**src/rtl/mc_pkg.sv**
```systemverilog
// Shared definitions for the multicycle MIPS main controller.
// Optional feature macro: MC_IMM_LOGIC_EN (andi/ori via the IMMEX state).
package mc_pkg;

    localparam logic [5:0] OP_RTYPE = 6'b000000;
    localparam logic [5:0] OP_J     = 6'b000010;
    localparam logic [5:0] OP_BEQ   = 6'b000100;
    localparam logic [5:0] OP_ADDI  = 6'b001000;
    localparam logic [5:0] OP_ANDI  = 6'b001100;
    localparam logic [5:0] OP_ORI   = 6'b001101;
    localparam logic [5:0] OP_LW    = 6'b100011;
    localparam logic [5:0] OP_SW    = 6'b101011;

    localparam int STATE_W = 4;

    typedef enum logic [STATE_W-1:0] {
        S_FETCH, S_DECODE, S_MEMADR, S_MEMRD, S_MEMWB, S_MEMWR,
        S_RTEXEC, S_RTWB, S_BEQEX, S_ADDIEX, S_ITWB, S_JEX, S_IMMEX
    } state_t;

    localparam logic [1:0] ALUB_REG   = 2'b00;
    localparam logic [1:0] ALUB_FOUR  = 2'b01;
    localparam logic [1:0] ALUB_IMM   = 2'b10;
    localparam logic [1:0] ALUB_IMMSH = 2'b11;

    localparam logic [1:0] PCSRC_ALU    = 2'b00;
    localparam logic [1:0] PCSRC_ALUOUT = 2'b01;
    localparam logic [1:0] PCSRC_JUMP   = 2'b10;

    localparam logic [1:0] ALUOP_ADD   = 2'b00;
    localparam logic [1:0] ALUOP_SUB   = 2'b01;
    localparam logic [1:0] ALUOP_FUNCT = 2'b10;
    localparam logic [1:0] ALUOP_LOGIC = 2'b11;

    typedef struct packed {
        logic       mem_req;
        logic       wemem;
        logic       iord;
        logic       irwrite;
        logic       pcwrite;
        logic       branch;
        logic [1:0] pcsrc;
        logic       werf;
        logic       rfwasrc;
        logic       mem_to_rf;
        logic       alusrca;
        logic [1:0] alusrcb;
        logic [1:0] aluop;
    } ctrl_t;

    // States whose exit back to FETCH completes an instruction
    function automatic logic is_terminal(input state_t s);
        return (s == S_MEMWB) || (s == S_MEMWR) || (s == S_RTWB) ||
               (s == S_BEQEX) || (s == S_ITWB)  || (s == S_JEX);
    endfunction

endpackage

```
**src/rtl/mc_if.sv**
```systemverilog
// Controller <-> datapath bundle: opcode/memory handshake in, control out.
interface mc_if #(parameter int CNT_W = 32) ();
    logic [5:0]       opcode;
    logic             mem_ready;
    logic             mem_req;
    logic             wemem;
    logic             iord;
    logic             irwrite;
    logic             pcwrite;
    logic             branch;
    logic [1:0]       pcsrc;
    logic             werf;
    logic             rfwasrc;
    logic             memToRf;
    logic             alusrca;
    logic [1:0]       alusrcb;
    logic [1:0]       aluop;
    logic             illegal;
    logic [CNT_W-1:0] retired;

    modport master (
        input  opcode, mem_ready,
        output mem_req, wemem, iord, irwrite, pcwrite, branch, pcsrc,
               werf, rfwasrc, memToRf, alusrca, alusrcb, aluop, illegal, retired
    );

    modport slave (
        output opcode, mem_ready,
        input  mem_req, wemem, iord, irwrite, pcwrite, branch, pcsrc,
               werf, rfwasrc, memToRf, alusrca, alusrcb, aluop, illegal, retired
    );
endinterface

```
**src/rtl/mc_out_decode.sv**
```systemverilog
// State-to-control mapping for the multicycle controller (pure combinational).
// Optional feature macro: MC_IMM_LOGIC_EN (adds the IMMEX row).
module mc_out_decode
    import mc_pkg::*;
(
    input  state_t state,
    input  logic   mem_rdy,
    output ctrl_t  ctrl
);

    // Moore control word per state; FETCH only commits PC/IR on the ready cycle
    always_comb begin
        ctrl = '0;
        case (state)
            S_FETCH: begin
                ctrl.mem_req = 1'b1;
                ctrl.alusrcb = ALUB_FOUR;
                ctrl.irwrite = mem_rdy;
                ctrl.pcwrite = mem_rdy;
            end
            S_DECODE:  ctrl.alusrcb = ALUB_IMMSH;
            S_MEMADR: begin
                ctrl.alusrca = 1'b1;
                ctrl.alusrcb = ALUB_IMM;
            end
            S_MEMRD: begin
                ctrl.mem_req = 1'b1;
                ctrl.iord    = 1'b1;
            end
            S_MEMWB: begin
                ctrl.werf      = 1'b1;
                ctrl.mem_to_rf = 1'b1;
            end
            S_MEMWR: begin
                ctrl.mem_req = 1'b1;
                ctrl.iord    = 1'b1;
                ctrl.wemem   = 1'b1;
            end
            S_RTEXEC: begin
                ctrl.alusrca = 1'b1;
                ctrl.aluop   = ALUOP_FUNCT;
            end
            S_RTWB: begin
                ctrl.werf    = 1'b1;
                ctrl.rfwasrc = 1'b1;
            end
            S_BEQEX: begin
                ctrl.alusrca = 1'b1;
                ctrl.aluop   = ALUOP_SUB;
                ctrl.branch  = 1'b1;
                ctrl.pcsrc   = PCSRC_ALUOUT;
            end
            S_ADDIEX: begin
                ctrl.alusrca = 1'b1;
                ctrl.alusrcb = ALUB_IMM;
            end
            S_ITWB:    ctrl.werf = 1'b1;
            S_JEX: begin
                ctrl.pcwrite = 1'b1;
                ctrl.pcsrc   = PCSRC_JUMP;
            end
`ifdef MC_IMM_LOGIC_EN
            S_IMMEX: begin
                ctrl.alusrca = 1'b1;
                ctrl.alusrcb = ALUB_IMM;
                ctrl.aluop   = ALUOP_LOGIC;
            end
`endif
            default:   ctrl = '0;
        endcase
    end

endmodule

```
**src/rtl/mc_main_controller.sv**
```systemverilog
// Multicycle MIPS main controller: FSM, illegal-opcode pulse, retired counter.
// Optional feature macro: MC_IMM_LOGIC_EN (andi/ori decoded to IMMEX).
module mc_main_controller
    import mc_pkg::*;
#(
    parameter bit MEM_HS = 1'b1,
    parameter int CNT_W  = 32
) (
    input  logic clk,
    input  logic rst_n,
    mc_if.master bus
);

    localparam logic [CNT_W-1:0] CNT_ONE = 1;

    state_t           state_q, state_n;
    logic             mem_rdy;
    logic             illegal_d;
    logic [CNT_W-1:0] cnt_q;
    ctrl_t            ctrl;

    // Without a handshake the memory always completes in one cycle
    assign mem_rdy = MEM_HS ? bus.mem_ready : 1'b1;

    // State register
    always_ff @(posedge clk or negedge rst_n) begin
        if (!rst_n) state_q <= S_FETCH;
        else        state_q <= state_n;
    end

    // Next-state selection; opcode is only looked at in DECODE and MEMADR
    always_comb begin
        state_n   = S_FETCH;
        illegal_d = 1'b0;
        case (state_q)
            S_FETCH:  state_n = mem_rdy ? S_DECODE : S_FETCH;
            S_DECODE: begin
                case (bus.opcode)
                    OP_LW, OP_SW: state_n = S_MEMADR;
                    OP_RTYPE:     state_n = S_RTEXEC;
                    OP_BEQ:       state_n = S_BEQEX;
                    OP_ADDI:      state_n = S_ADDIEX;
                    OP_J:         state_n = S_JEX;
`ifdef MC_IMM_LOGIC_EN
                    OP_ANDI, OP_ORI: state_n = S_IMMEX;
`endif
                    default: begin
                        state_n   = S_FETCH;
                        illegal_d = 1'b1;
                    end
                endcase
            end
            S_MEMADR: state_n = (bus.opcode == OP_SW) ? S_MEMWR : S_MEMRD;
            S_MEMRD:  state_n = mem_rdy ? S_MEMWB : S_MEMRD;
            S_MEMWR:  state_n = mem_rdy ? S_FETCH : S_MEMWR;
            S_RTEXEC: state_n = S_RTWB;
            S_ADDIEX: state_n = S_ITWB;
`ifdef MC_IMM_LOGIC_EN
            S_IMMEX:  state_n = S_ITWB;
`endif
            default:  state_n = S_FETCH;
        endcase
    end

    // Control outputs decoded from the current state
    mc_out_decode u_dec (
        .state   (state_q),
        .mem_rdy (mem_rdy),
        .ctrl    (ctrl)
    );

    // Retired counter: bump on each completed instruction, free-running wrap
    always_ff @(posedge clk or negedge rst_n) begin
        if (!rst_n)                                        cnt_q <= '0;
        else if (is_terminal(state_q) && state_n == S_FETCH) cnt_q <= cnt_q + CNT_ONE;
    end

    assign bus.mem_req = ctrl.mem_req;
    assign bus.wemem   = ctrl.wemem;
    assign bus.iord    = ctrl.iord;
    assign bus.irwrite = ctrl.irwrite;
    assign bus.pcwrite = ctrl.pcwrite;
    assign bus.branch  = ctrl.branch;
    assign bus.pcsrc   = ctrl.pcsrc;
    assign bus.werf    = ctrl.werf;
    assign bus.rfwasrc = ctrl.rfwasrc;
    assign bus.memToRf = ctrl.mem_to_rf;
    assign bus.alusrca = ctrl.alusrca;
    assign bus.alusrcb = ctrl.alusrcb;
    assign bus.aluop   = ctrl.aluop;
    assign bus.illegal = illegal_d;
    assign bus.retired = cnt_q;

endmodule

```
**src/flat_wrapper.sv**
```systemverilog
// flat-port wrapper written by rule: the top's interface ports become plain ports
module mc_main_controller_flat import mc_pkg::*;
#(
    parameter bit MEM_HS = 1'b1,
    parameter int CNT_W  = 32
)
  (clk, rst_n, bus_opcode, bus_mem_ready, bus_mem_req, bus_wemem, bus_iord, bus_irwrite, bus_pcwrite, bus_branch, bus_pcsrc, bus_werf, bus_rfwasrc, bus_memToRf, bus_alusrca, bus_alusrcb, bus_aluop, bus_illegal, bus_retired);
  mc_if #(.CNT_W(CNT_W)) bus_i ();
  input  logic clk;
  input  logic rst_n;
  input wire logic [$bits(bus_i.opcode)-1:0] bus_opcode;
  input wire logic [$bits(bus_i.mem_ready)-1:0] bus_mem_ready;
  output wire logic [$bits(bus_i.mem_req)-1:0] bus_mem_req;
  output wire logic [$bits(bus_i.wemem)-1:0] bus_wemem;
  output wire logic [$bits(bus_i.iord)-1:0] bus_iord;
  output wire logic [$bits(bus_i.irwrite)-1:0] bus_irwrite;
  output wire logic [$bits(bus_i.pcwrite)-1:0] bus_pcwrite;
  output wire logic [$bits(bus_i.branch)-1:0] bus_branch;
  output wire logic [$bits(bus_i.pcsrc)-1:0] bus_pcsrc;
  output wire logic [$bits(bus_i.werf)-1:0] bus_werf;
  output wire logic [$bits(bus_i.rfwasrc)-1:0] bus_rfwasrc;
  output wire logic [$bits(bus_i.memToRf)-1:0] bus_memToRf;
  output wire logic [$bits(bus_i.alusrca)-1:0] bus_alusrca;
  output wire logic [$bits(bus_i.alusrcb)-1:0] bus_alusrcb;
  output wire logic [$bits(bus_i.aluop)-1:0] bus_aluop;
  output wire logic [$bits(bus_i.illegal)-1:0] bus_illegal;
  output wire logic [$bits(bus_i.retired)-1:0] bus_retired;
  assign bus_i.opcode = bus_opcode;
  assign bus_i.mem_ready = bus_mem_ready;
  assign bus_mem_req = bus_i.mem_req;
  assign bus_wemem = bus_i.wemem;
  assign bus_iord = bus_i.iord;
  assign bus_irwrite = bus_i.irwrite;
  assign bus_pcwrite = bus_i.pcwrite;
  assign bus_branch = bus_i.branch;
  assign bus_pcsrc = bus_i.pcsrc;
  assign bus_werf = bus_i.werf;
  assign bus_rfwasrc = bus_i.rfwasrc;
  assign bus_memToRf = bus_i.memToRf;
  assign bus_alusrca = bus_i.alusrca;
  assign bus_alusrcb = bus_i.alusrcb;
  assign bus_aluop = bus_i.aluop;
  assign bus_illegal = bus_i.illegal;
  assign bus_retired = bus_i.retired;
  mc_main_controller #(.MEM_HS(MEM_HS), .CNT_W(CNT_W)) u_core (.clk(clk), .rst_n(rst_n), .bus(bus_i));
endmodule
```
**config.mk**
```make
export PLATFORM = asap7
export DESIGN_NAME = mc_main_controller_flat
export DESIGN_NICKNAME = d
export VERILOG_FILES = /design/src/rtl/mc_pkg.sv /design/src/rtl/mc_if.sv /design/src/rtl/mc_out_decode.sv /design/src/rtl/mc_main_controller.sv /design/src/flat_wrapper.sv
export SDC_FILE = /design/constraint.sdc
export NUM_CORES = 1
export LEC_CHECK = 0
export ABC_AREA = 1
export BUFFER_PORTS_ARGS = -buffer_cell BUFx2_ASAP7_75t_R
export CORE_MARGIN = 0.5
export CORE_UTILIZATION = 45
export CORNER = TC
export CTS_CLUSTER_SIZE = 24
export DETAILED_ROUTE_END_ITERATION = 6
export HOLD_SLACK_MARGIN = 12.0
export PLACE_DENSITY = 0.74
export SETUP_SLACK_MARGIN = 5.0
export SYNTH_ARGS = -nofsm -noshare
export SYNTH_HDL_FRONTEND = slang
export SYNTH_SLANG_ARGS = --single-unit
```
**constraint.sdc**
```tcl
# times in ps, capacitances in fF
create_clock -name clk -period 300 [get_ports clk]
set_input_delay 0 -clock clk [delete_from_list [all_inputs] [get_ports clk]]
set_output_delay 0 -clock clk [all_outputs]
set_load 10 [all_outputs]
```
==> results of run 1 <==
## layer usage
layer / part of all wire (%) / wire (um) / global-route usage, % / vias to the layer above
M7: 0 / 0 / 0 / -
M4: 7.7 / 74 / 1.78 / 36
M5: 2.5 / 24 / 2.24 / 0
M1: - / - / - / 1464
M3: 54 / 519 / 20.4 / 188
M2: 35 / 339 / 19.7 / 1955
M6: 0 / 0 / 0 / 0
## per-stage QoR
| step | setup WS (ps) | cell area [um2] | hold WS (ps) | setup TNS, ps |
|---|---|---|---|---|
| 6_report | 9.51 | 60.3 | 18.8 | 0 |
| 5_1_grt | -1.07 | 60.3 | 18.0 | -1.07 |
| 4_1_cts | 5.46 | 59.0 | 18.4 | 0 |
| 3_5_place_dp | -23.1 | 57.1 | 35.6 | -101 |
| 3_3_place_gp | -16.9 | 57.1 | 35.0 | -63.6 |
| 2_1_floorplan | -8.77 | 50.3 | -21.2 | -101 |
## logic make-up (layout without fill, tap and decap cells)
logic type / after synthesis / after routing / synth area share (%)
simple gates: 227 / 227 / 44.8
buf+inv: 79 / 170 / 9.19
compound gates: 53 / 53 / 12.3
flops: 36 / 36 / 28.0
xor+xnor: 17 / 17 / 5.60
other cells: 1 / 36 / 0.0898
## registers in the layout (all words and copies together), names as in the netlist
| register | cells |
|---|---|
| u_core.bus.retired | 32 |
| u_core.state_q | 4 |
## area by class of cell
type | instances | area [um2] | area share, %
multi-input combinational | 297 | 31.1 | 51.7
sequential | 36 | 13.6 | 22.6
timing repair buffer | 94 | 7.96 | 13.2
inverter | 68 | 3.06 | 5.08
tap | 76 | 2.22 | 3.68
tie | 36 | 1.57 | 2.61
clock buffer | 8 | 0.685 | 1.14
## cell usage after synthesis
cell,number
AO21x1,7
NOR2x1,102
OAI21x1,24
AND2x2,14
AO22x1,1
OR3x1,2
OA211x2,1
AND3x1,12
TIEHIx1,1
BUFx5,1
XOR2x2,17
BUFx4f,1
OR2x2,1
OA21x2,1
BUFx3,1
BUFx12f,2
DFFASRHQNx1,36
NAND3x1,10
NAND2x1,68
BUFx6f,2
NOR2x2,1
AOI21x1,19
INVx3,1
NAND2x2,3
BUFx2,4
NOR3x1,14
INVx1,66
INVx4,1
## power by group through the flow
stage / sequential, uW / clock [uW] / combinational [uW]
detailed placement: 145 / 0 / 349
floorplan: 145 / 0 / 289
global placement: 145 / 0 / 348
finish: 139 / 81.4 / 389
global route: 140 / 86.2 / 403
CTS: 140 / 82.2 / 362
## what timing repair did
item                                    in CTS  in global routing
endpoints found under the setup margin      24                 34
hold buffers                                12                  0
gates cloned                                 0                  0
resized for setup                            4                 17
pin swaps                                    0                  6
setup buffers                                2                  5
hold endpoints to repair                    39                  0
## path summary, 6_finish.rpt
path,startpoint,slack [ps],endpoint
worst max-delay path,u_core.state_q[1]$_DFF_PN0_,10,u_core.bus.retired[1]$_DFFE_PN0P_
worst min-delay path,bus_opcode[1],19,u_core.state_q[3]$_DFF_PN0_
worst max register to register,u_core.state_q[1]$_DFF_PN0_,10,u_core.bus.retired[1]$_DFFE_PN0P_
worst min register to register,u_core.bus.retired[2]$_DFFE_PN0P_,63,u_core.bus.retired[2]$_DFFE_PN0P_
max in group asynchronous,rst_n,244,u_core.bus.retired[2]$_DFFE_PN0P_
min in group asynchronous,rst_n,20,u_core.bus.retired[30]$_DFFE_PN0P_
## critical path, stage by stage, from the launching register on
cell         delay [ps]
DFFASRHQNx1          72
BUFx3                31
NAND2x2              23
INVx3                15
AND2x2               27
NAND2x1              16
NAND2x1              14
NOR2x2               16
BUFx3                27
AOI21x1              13
NOR2x1               14
==> metrics.txt, run 1 <==
Max Slew Vio Count 0; Ys Warns 1; final estimated routing congestion in global placement around 0.57; CTS H-tree depth 2; critical path class reg2reg; fin crit share 96.8%; All-Layer GR Usage approximately 9%; fin util 57.0%; P_int 279 uW; worst slew pin tran between 150 and 200 ps; Die Span Y 11.4 um; Gate Count Post-Synth between 400 and 500; static leakage roughly 0.051 uW; Ant. Diodes 0; skew final 4.93 ps; Die X about 11 um; Startpoint Class register; CTS Buf Count 5; drt total wl around 960 um; Worst-Skew Late Latency ~53 ps; DR iter-0 viols 44; Starting Density 46.0%; Nets about 550; clock sink count 36; Clk pwr share between 10% and 20%; CTS root buf BUFx2; TritonCTS clock tree done; # fillers between 500 and 600; Rel. slew slack about half; Setup-failing EPs final 0; final cell count without fillers around 620; most frequent cells in the layout NOR2x1 (97), BUFx2 (73), NAND2x1 (67), INVx1 (65); pin count of the biggest net entering global routing 37; status finished clean; Flop pwr share approximately 23%; Hold WC Path Type in2reg; vias about 3600; power per cell area just over 10000 mW/mm2; Avg Vias per Cell ~5.9; area of the mapped netlist roughly 49 um2; synth unique cells 28; Design Power ~610 uW; worst path arrival time around 330 ps; R2R depth 10; Final min period 290 ps; ranking of synthesized cells by area DFFASRHQNx1 (28%), NOR2x1 (18%), NAND2x1 (12%), INVx1 (5.9%), OAI21x1 (5.7%); clock tree buffer depth 2; final hold vios 0; worst path required time ~340 ps; Core Rows 38; syn avg cell area 0.118 um2; f_max roughly 3400 MHz; Residual DRC 0; worst-path maximum fanout 5; share of cells above drive strength 1 28.2%; placed cell count 588; Max-Cap Viols 0; Gate power share between 60% and 70%; Worst VDD drop between 3 and 4 mV; first-pass GRT wire length roughly 1600 um; die area 130 um2; dpl hpwl 767 um; Buffers on Ports 57; Area Overhead vs Synth 23.8%; post-route antenna net violation count 0; grt ovf 0; register bit total from synthesis 36; vias in the first global route about 3500; switching power approximately 330 uW; switch share ~54%; post-synthesis sequential area ratio between 20% and 30%; CP Capture Type register; commonest non-fill, non-tap cell in the layout NOR2x1; unrepaired setup endpoints after global routing yes; average wire per standard cell about 1.6 um; largest area contributor in the netlist DFFASRHQNx1; Worst-path clk slew roughly 33 ps; Hold Crit Depth 6; core area 106 um2; Yosys top cell area share 28.0%; TritonRoute pass-1 iters 3; boundary pin count 58
Note: power is estimated with default switching activity, not from simulation.
==> run 2: changes to the inputs <==
--- a/config.mk
+++ b/config.mk
@@ -6,14 +6,14 @@
 export NUM_CORES = 1
 export LEC_CHECK = 0
 export ABC_AREA = 1
-export BUFFER_PORTS_ARGS = -buffer_cell BUFx2_ASAP7_75t_R
+export BUFFER_PORTS_ARGS = -buffer_cell BUFx3_ASAP7_75t_R
 export CORE_MARGIN = 0.5
 export CORE_UTILIZATION = 45
 export CORNER = TC
 export CTS_CLUSTER_SIZE = 24
 export DETAILED_ROUTE_END_ITERATION = 6
 export HOLD_SLACK_MARGIN = 12.0
-export PLACE_DENSITY = 0.74
+export PLACE_DENSITY = 0.71
 export SETUP_SLACK_MARGIN = 5.0
 export SYNTH_ARGS = -nofsm -noshare
 export SYNTH_HDL_FRONTEND = slang
==> constraint.sdc (replaced) <==
# times in ps, capacitances in fF
create_clock -name clk -period 270 [get_ports clk]
set_input_delay 0 -clock clk [delete_from_list [all_inputs] [get_ports clk]]
set_output_delay 0 -clock clk [all_outputs]
set_load 10 [all_outputs]
==> metrics.txt, run 2 (synthesis results as in run 1) <==
Final min period a little under 300 ps; R2R setup slack -22 ps; fin util between 60% and 70%; switching power 410 uW; CTS Buf Count 5; worst-path maximum fanout 5; critical path, cell by cell INVx4 > NAND2x2 > INVx3 > AND2x4 > BUFx6f > AND2x4 > AND3x1 > BUFx6f; Max-Cap Viols 0; drt total wl 1140 um; Rel. slew slack 46.5%; most frequent cells in the layout BUFx3 (99), NOR2x1 (91), INVx1 (63), NAND2x1 (62); clock sink count 36; vias about 4000; Area after DPL between 60 and 70 um2; static leakage slightly above 0.07 uW; failing checks setup timing; Ant. Diodes 0; grt ovf 0; Core Rows 38; Starting Density a little under half; CP Launch Point u_core.state_q[0]$_DFF_PN0_; Buffers on Ports 57; CP Capture Point bus_illegal; Die X 11.4 um; Gate power share about two thirds; TritonRoute pass-1 iters 3; skew final between 5 and 6 ps; dpl hpwl 825 um; Worst VDD drop 6.01 mV; final estimated routing congestion in global placement about 0.56; unrepaired setup endpoints after global routing yes; worst path required time approximately 270 ps; DR iter-0 viols 31; average wire per standard cell 1.70 um; vias in the first global route approximately 3900; clock tree buffer depth 2; f_max 3410 MHz; boundary pin count just under 60; final cell count without fillers 670; first-pass GRT wire length approximately 1800 um; Worst path slowest cell DFFASRHQNx1; fin crit share 109%; FF-to-FF End u_core.bus.retired[17]$_DFFE_PN0P_; setup TNS -550 ps; CTS H-tree depth 2; placed cell count between 600 and 700; worst slew pin tran around 170 ps; CP Capture Type output pin; TritonCTS clock tree done; die area about 130 um2; final hold vios 0; worst path arrival time 294 ps; Final Cell Area roughly 70 um2; All-Layer GR Usage about a tenth; Die Span Y roughly 11 um; Nets roughly 600; R2R depth 9; Worst-Skew Late Latency between 50 and 60 ps; CP max stage delay around 82 ps; CTS root buf BUFx2; Max Slew Vio Count 0; Residual DRC 0; reg2reg start u_core.state_q[0]$_DFF_PN0_; Multi-input gate area between 30 and 40 um2; Reg area 13.6 um2; pin count of the biggest net entering global routing 37; critical path class reg2out; # fillers ~540; post-route antenna net violation count 0; Worst-path clk slew 37 ps; commonest non-fill, non-tap cell in the layout BUFx3; Flop pwr share ~18%; core area approximately 110 um2; Startpoint Class register; Clk pwr share 14.0%; post-route worst setup slack -23.5 ps; status complete, but fails checks; max FFs per register 32; Hold WC Path Type in2async; Avg Vias per Cell 5.99; switch share 48.6%; P_int ~430 uW; power per cell area about 12000 mW/mm2; share of cells above drive strength 1 roughly two fifths; Area Overhead vs Synth 44.0%; Setup-failing EPs final 37; pre-CTS WS -10.5 ps
==> run 2: cell count changes in the layout (fill, tap and decap cells not counted), sizes merged <==
cell / change
AND2: +1
BUF: +54
==> run 2: metal layers <==
| metal | vias to the layer above | global-route usage, % | wire [um] |
|---|---|---|---|
| M7 | - | 0 | 0 |
| M6 | 0 | 0 | 0 |
| M5 | 0 | 1.68 | 17 |
| M4 | 32 | 2.17 | 88 |
| M3 | 203 | 23.4 | 617 |
| M2 | 2211 | 23.2 | 415 |
| M1 | 1568 | - | - |
==> run 2: power groups by stage <==
| stage | clock (uW) | combinational, uW | sequential, uW |
|---|---|---|---|
| global placement | 0 | 478 | 152 |
| detailed placement | 0 | 480 | 153 |
| CTS | 119 | 544 | 149 |
| floorplan | 0 | 333 | 161 |
| global route | 122 | 595 | 150 |
| finish | 118 | 577 | 149 |
==> run 2: how the worst min path moves through the flow <==
| stage | from | to | slack (ps) | cells after the start |
|---|---|---|---|---|
| final | rst_n | u_core.bus.retired[13]$_DFFE_PN0P_ | 16 | 4 |
| after global routing | bus_opcode[4] | u_core.state_q[1]$_DFF_PN0_ | 16 | 6 |
| after CTS | bus_mem_ready | u_core.state_q[1]$_DFF_PN0_ | 14 | 6 |
| after detailed placement | rst_n | u_core.bus.retired[13]$_DFFE_PN0P_ | 22 | 1 |
| after global placement | rst_n | u_core.bus.retired[15]$_DFFE_PN0P_ | 21 | 1 |
| after floorplan | rst_n | u_core.bus.retired[0]$_DFFE_PN0P_ | -21 | 0 |
==> run 2: timing repair <==
item / in CTS / in global routing
cloned: 3 / 1
pin swaps: 13 / 21
setup buffers: 10 / 10
hold buffers: 15 / 0
setup endpoints to repair: 41 / 46
endpoints found under the hold margin: 39 / 0
resized for setup: 40 / 38
==> run 2: area by class of cell <==
cell class / count / area share [%]
Inverter: 68 / 4.41
Tap cell: 76 / 3.16
Clock buffer: 8 / 1.35
Sequential cell: 36 / 19.5
Multi-Input combinational cell: 298 / 47.7
Timing Repair Buffer: 148 / 21.7
Tie cell: 36 / 2.25
==> run 2: per-stage QoR <==
stage / power, uW / hold slack (ps)
after floorplan: 494 / -21.2
after global placement: 631 / 21.3
after detailed placement: 633 / 21.5
after CTS: 811 / 14.2
after global routing: 867 / 16.2
final: 844 / 15.7
==> run 2: worst max-delay path: cells and delay by family, from the launching register on <==
| family | cells | cell delay (ps) |
|---|---|---|
| and+or+nand+nor | 4 | 82 |
| DFF | 1 | 82 |
| buffers and inverters | 4 | 73 |
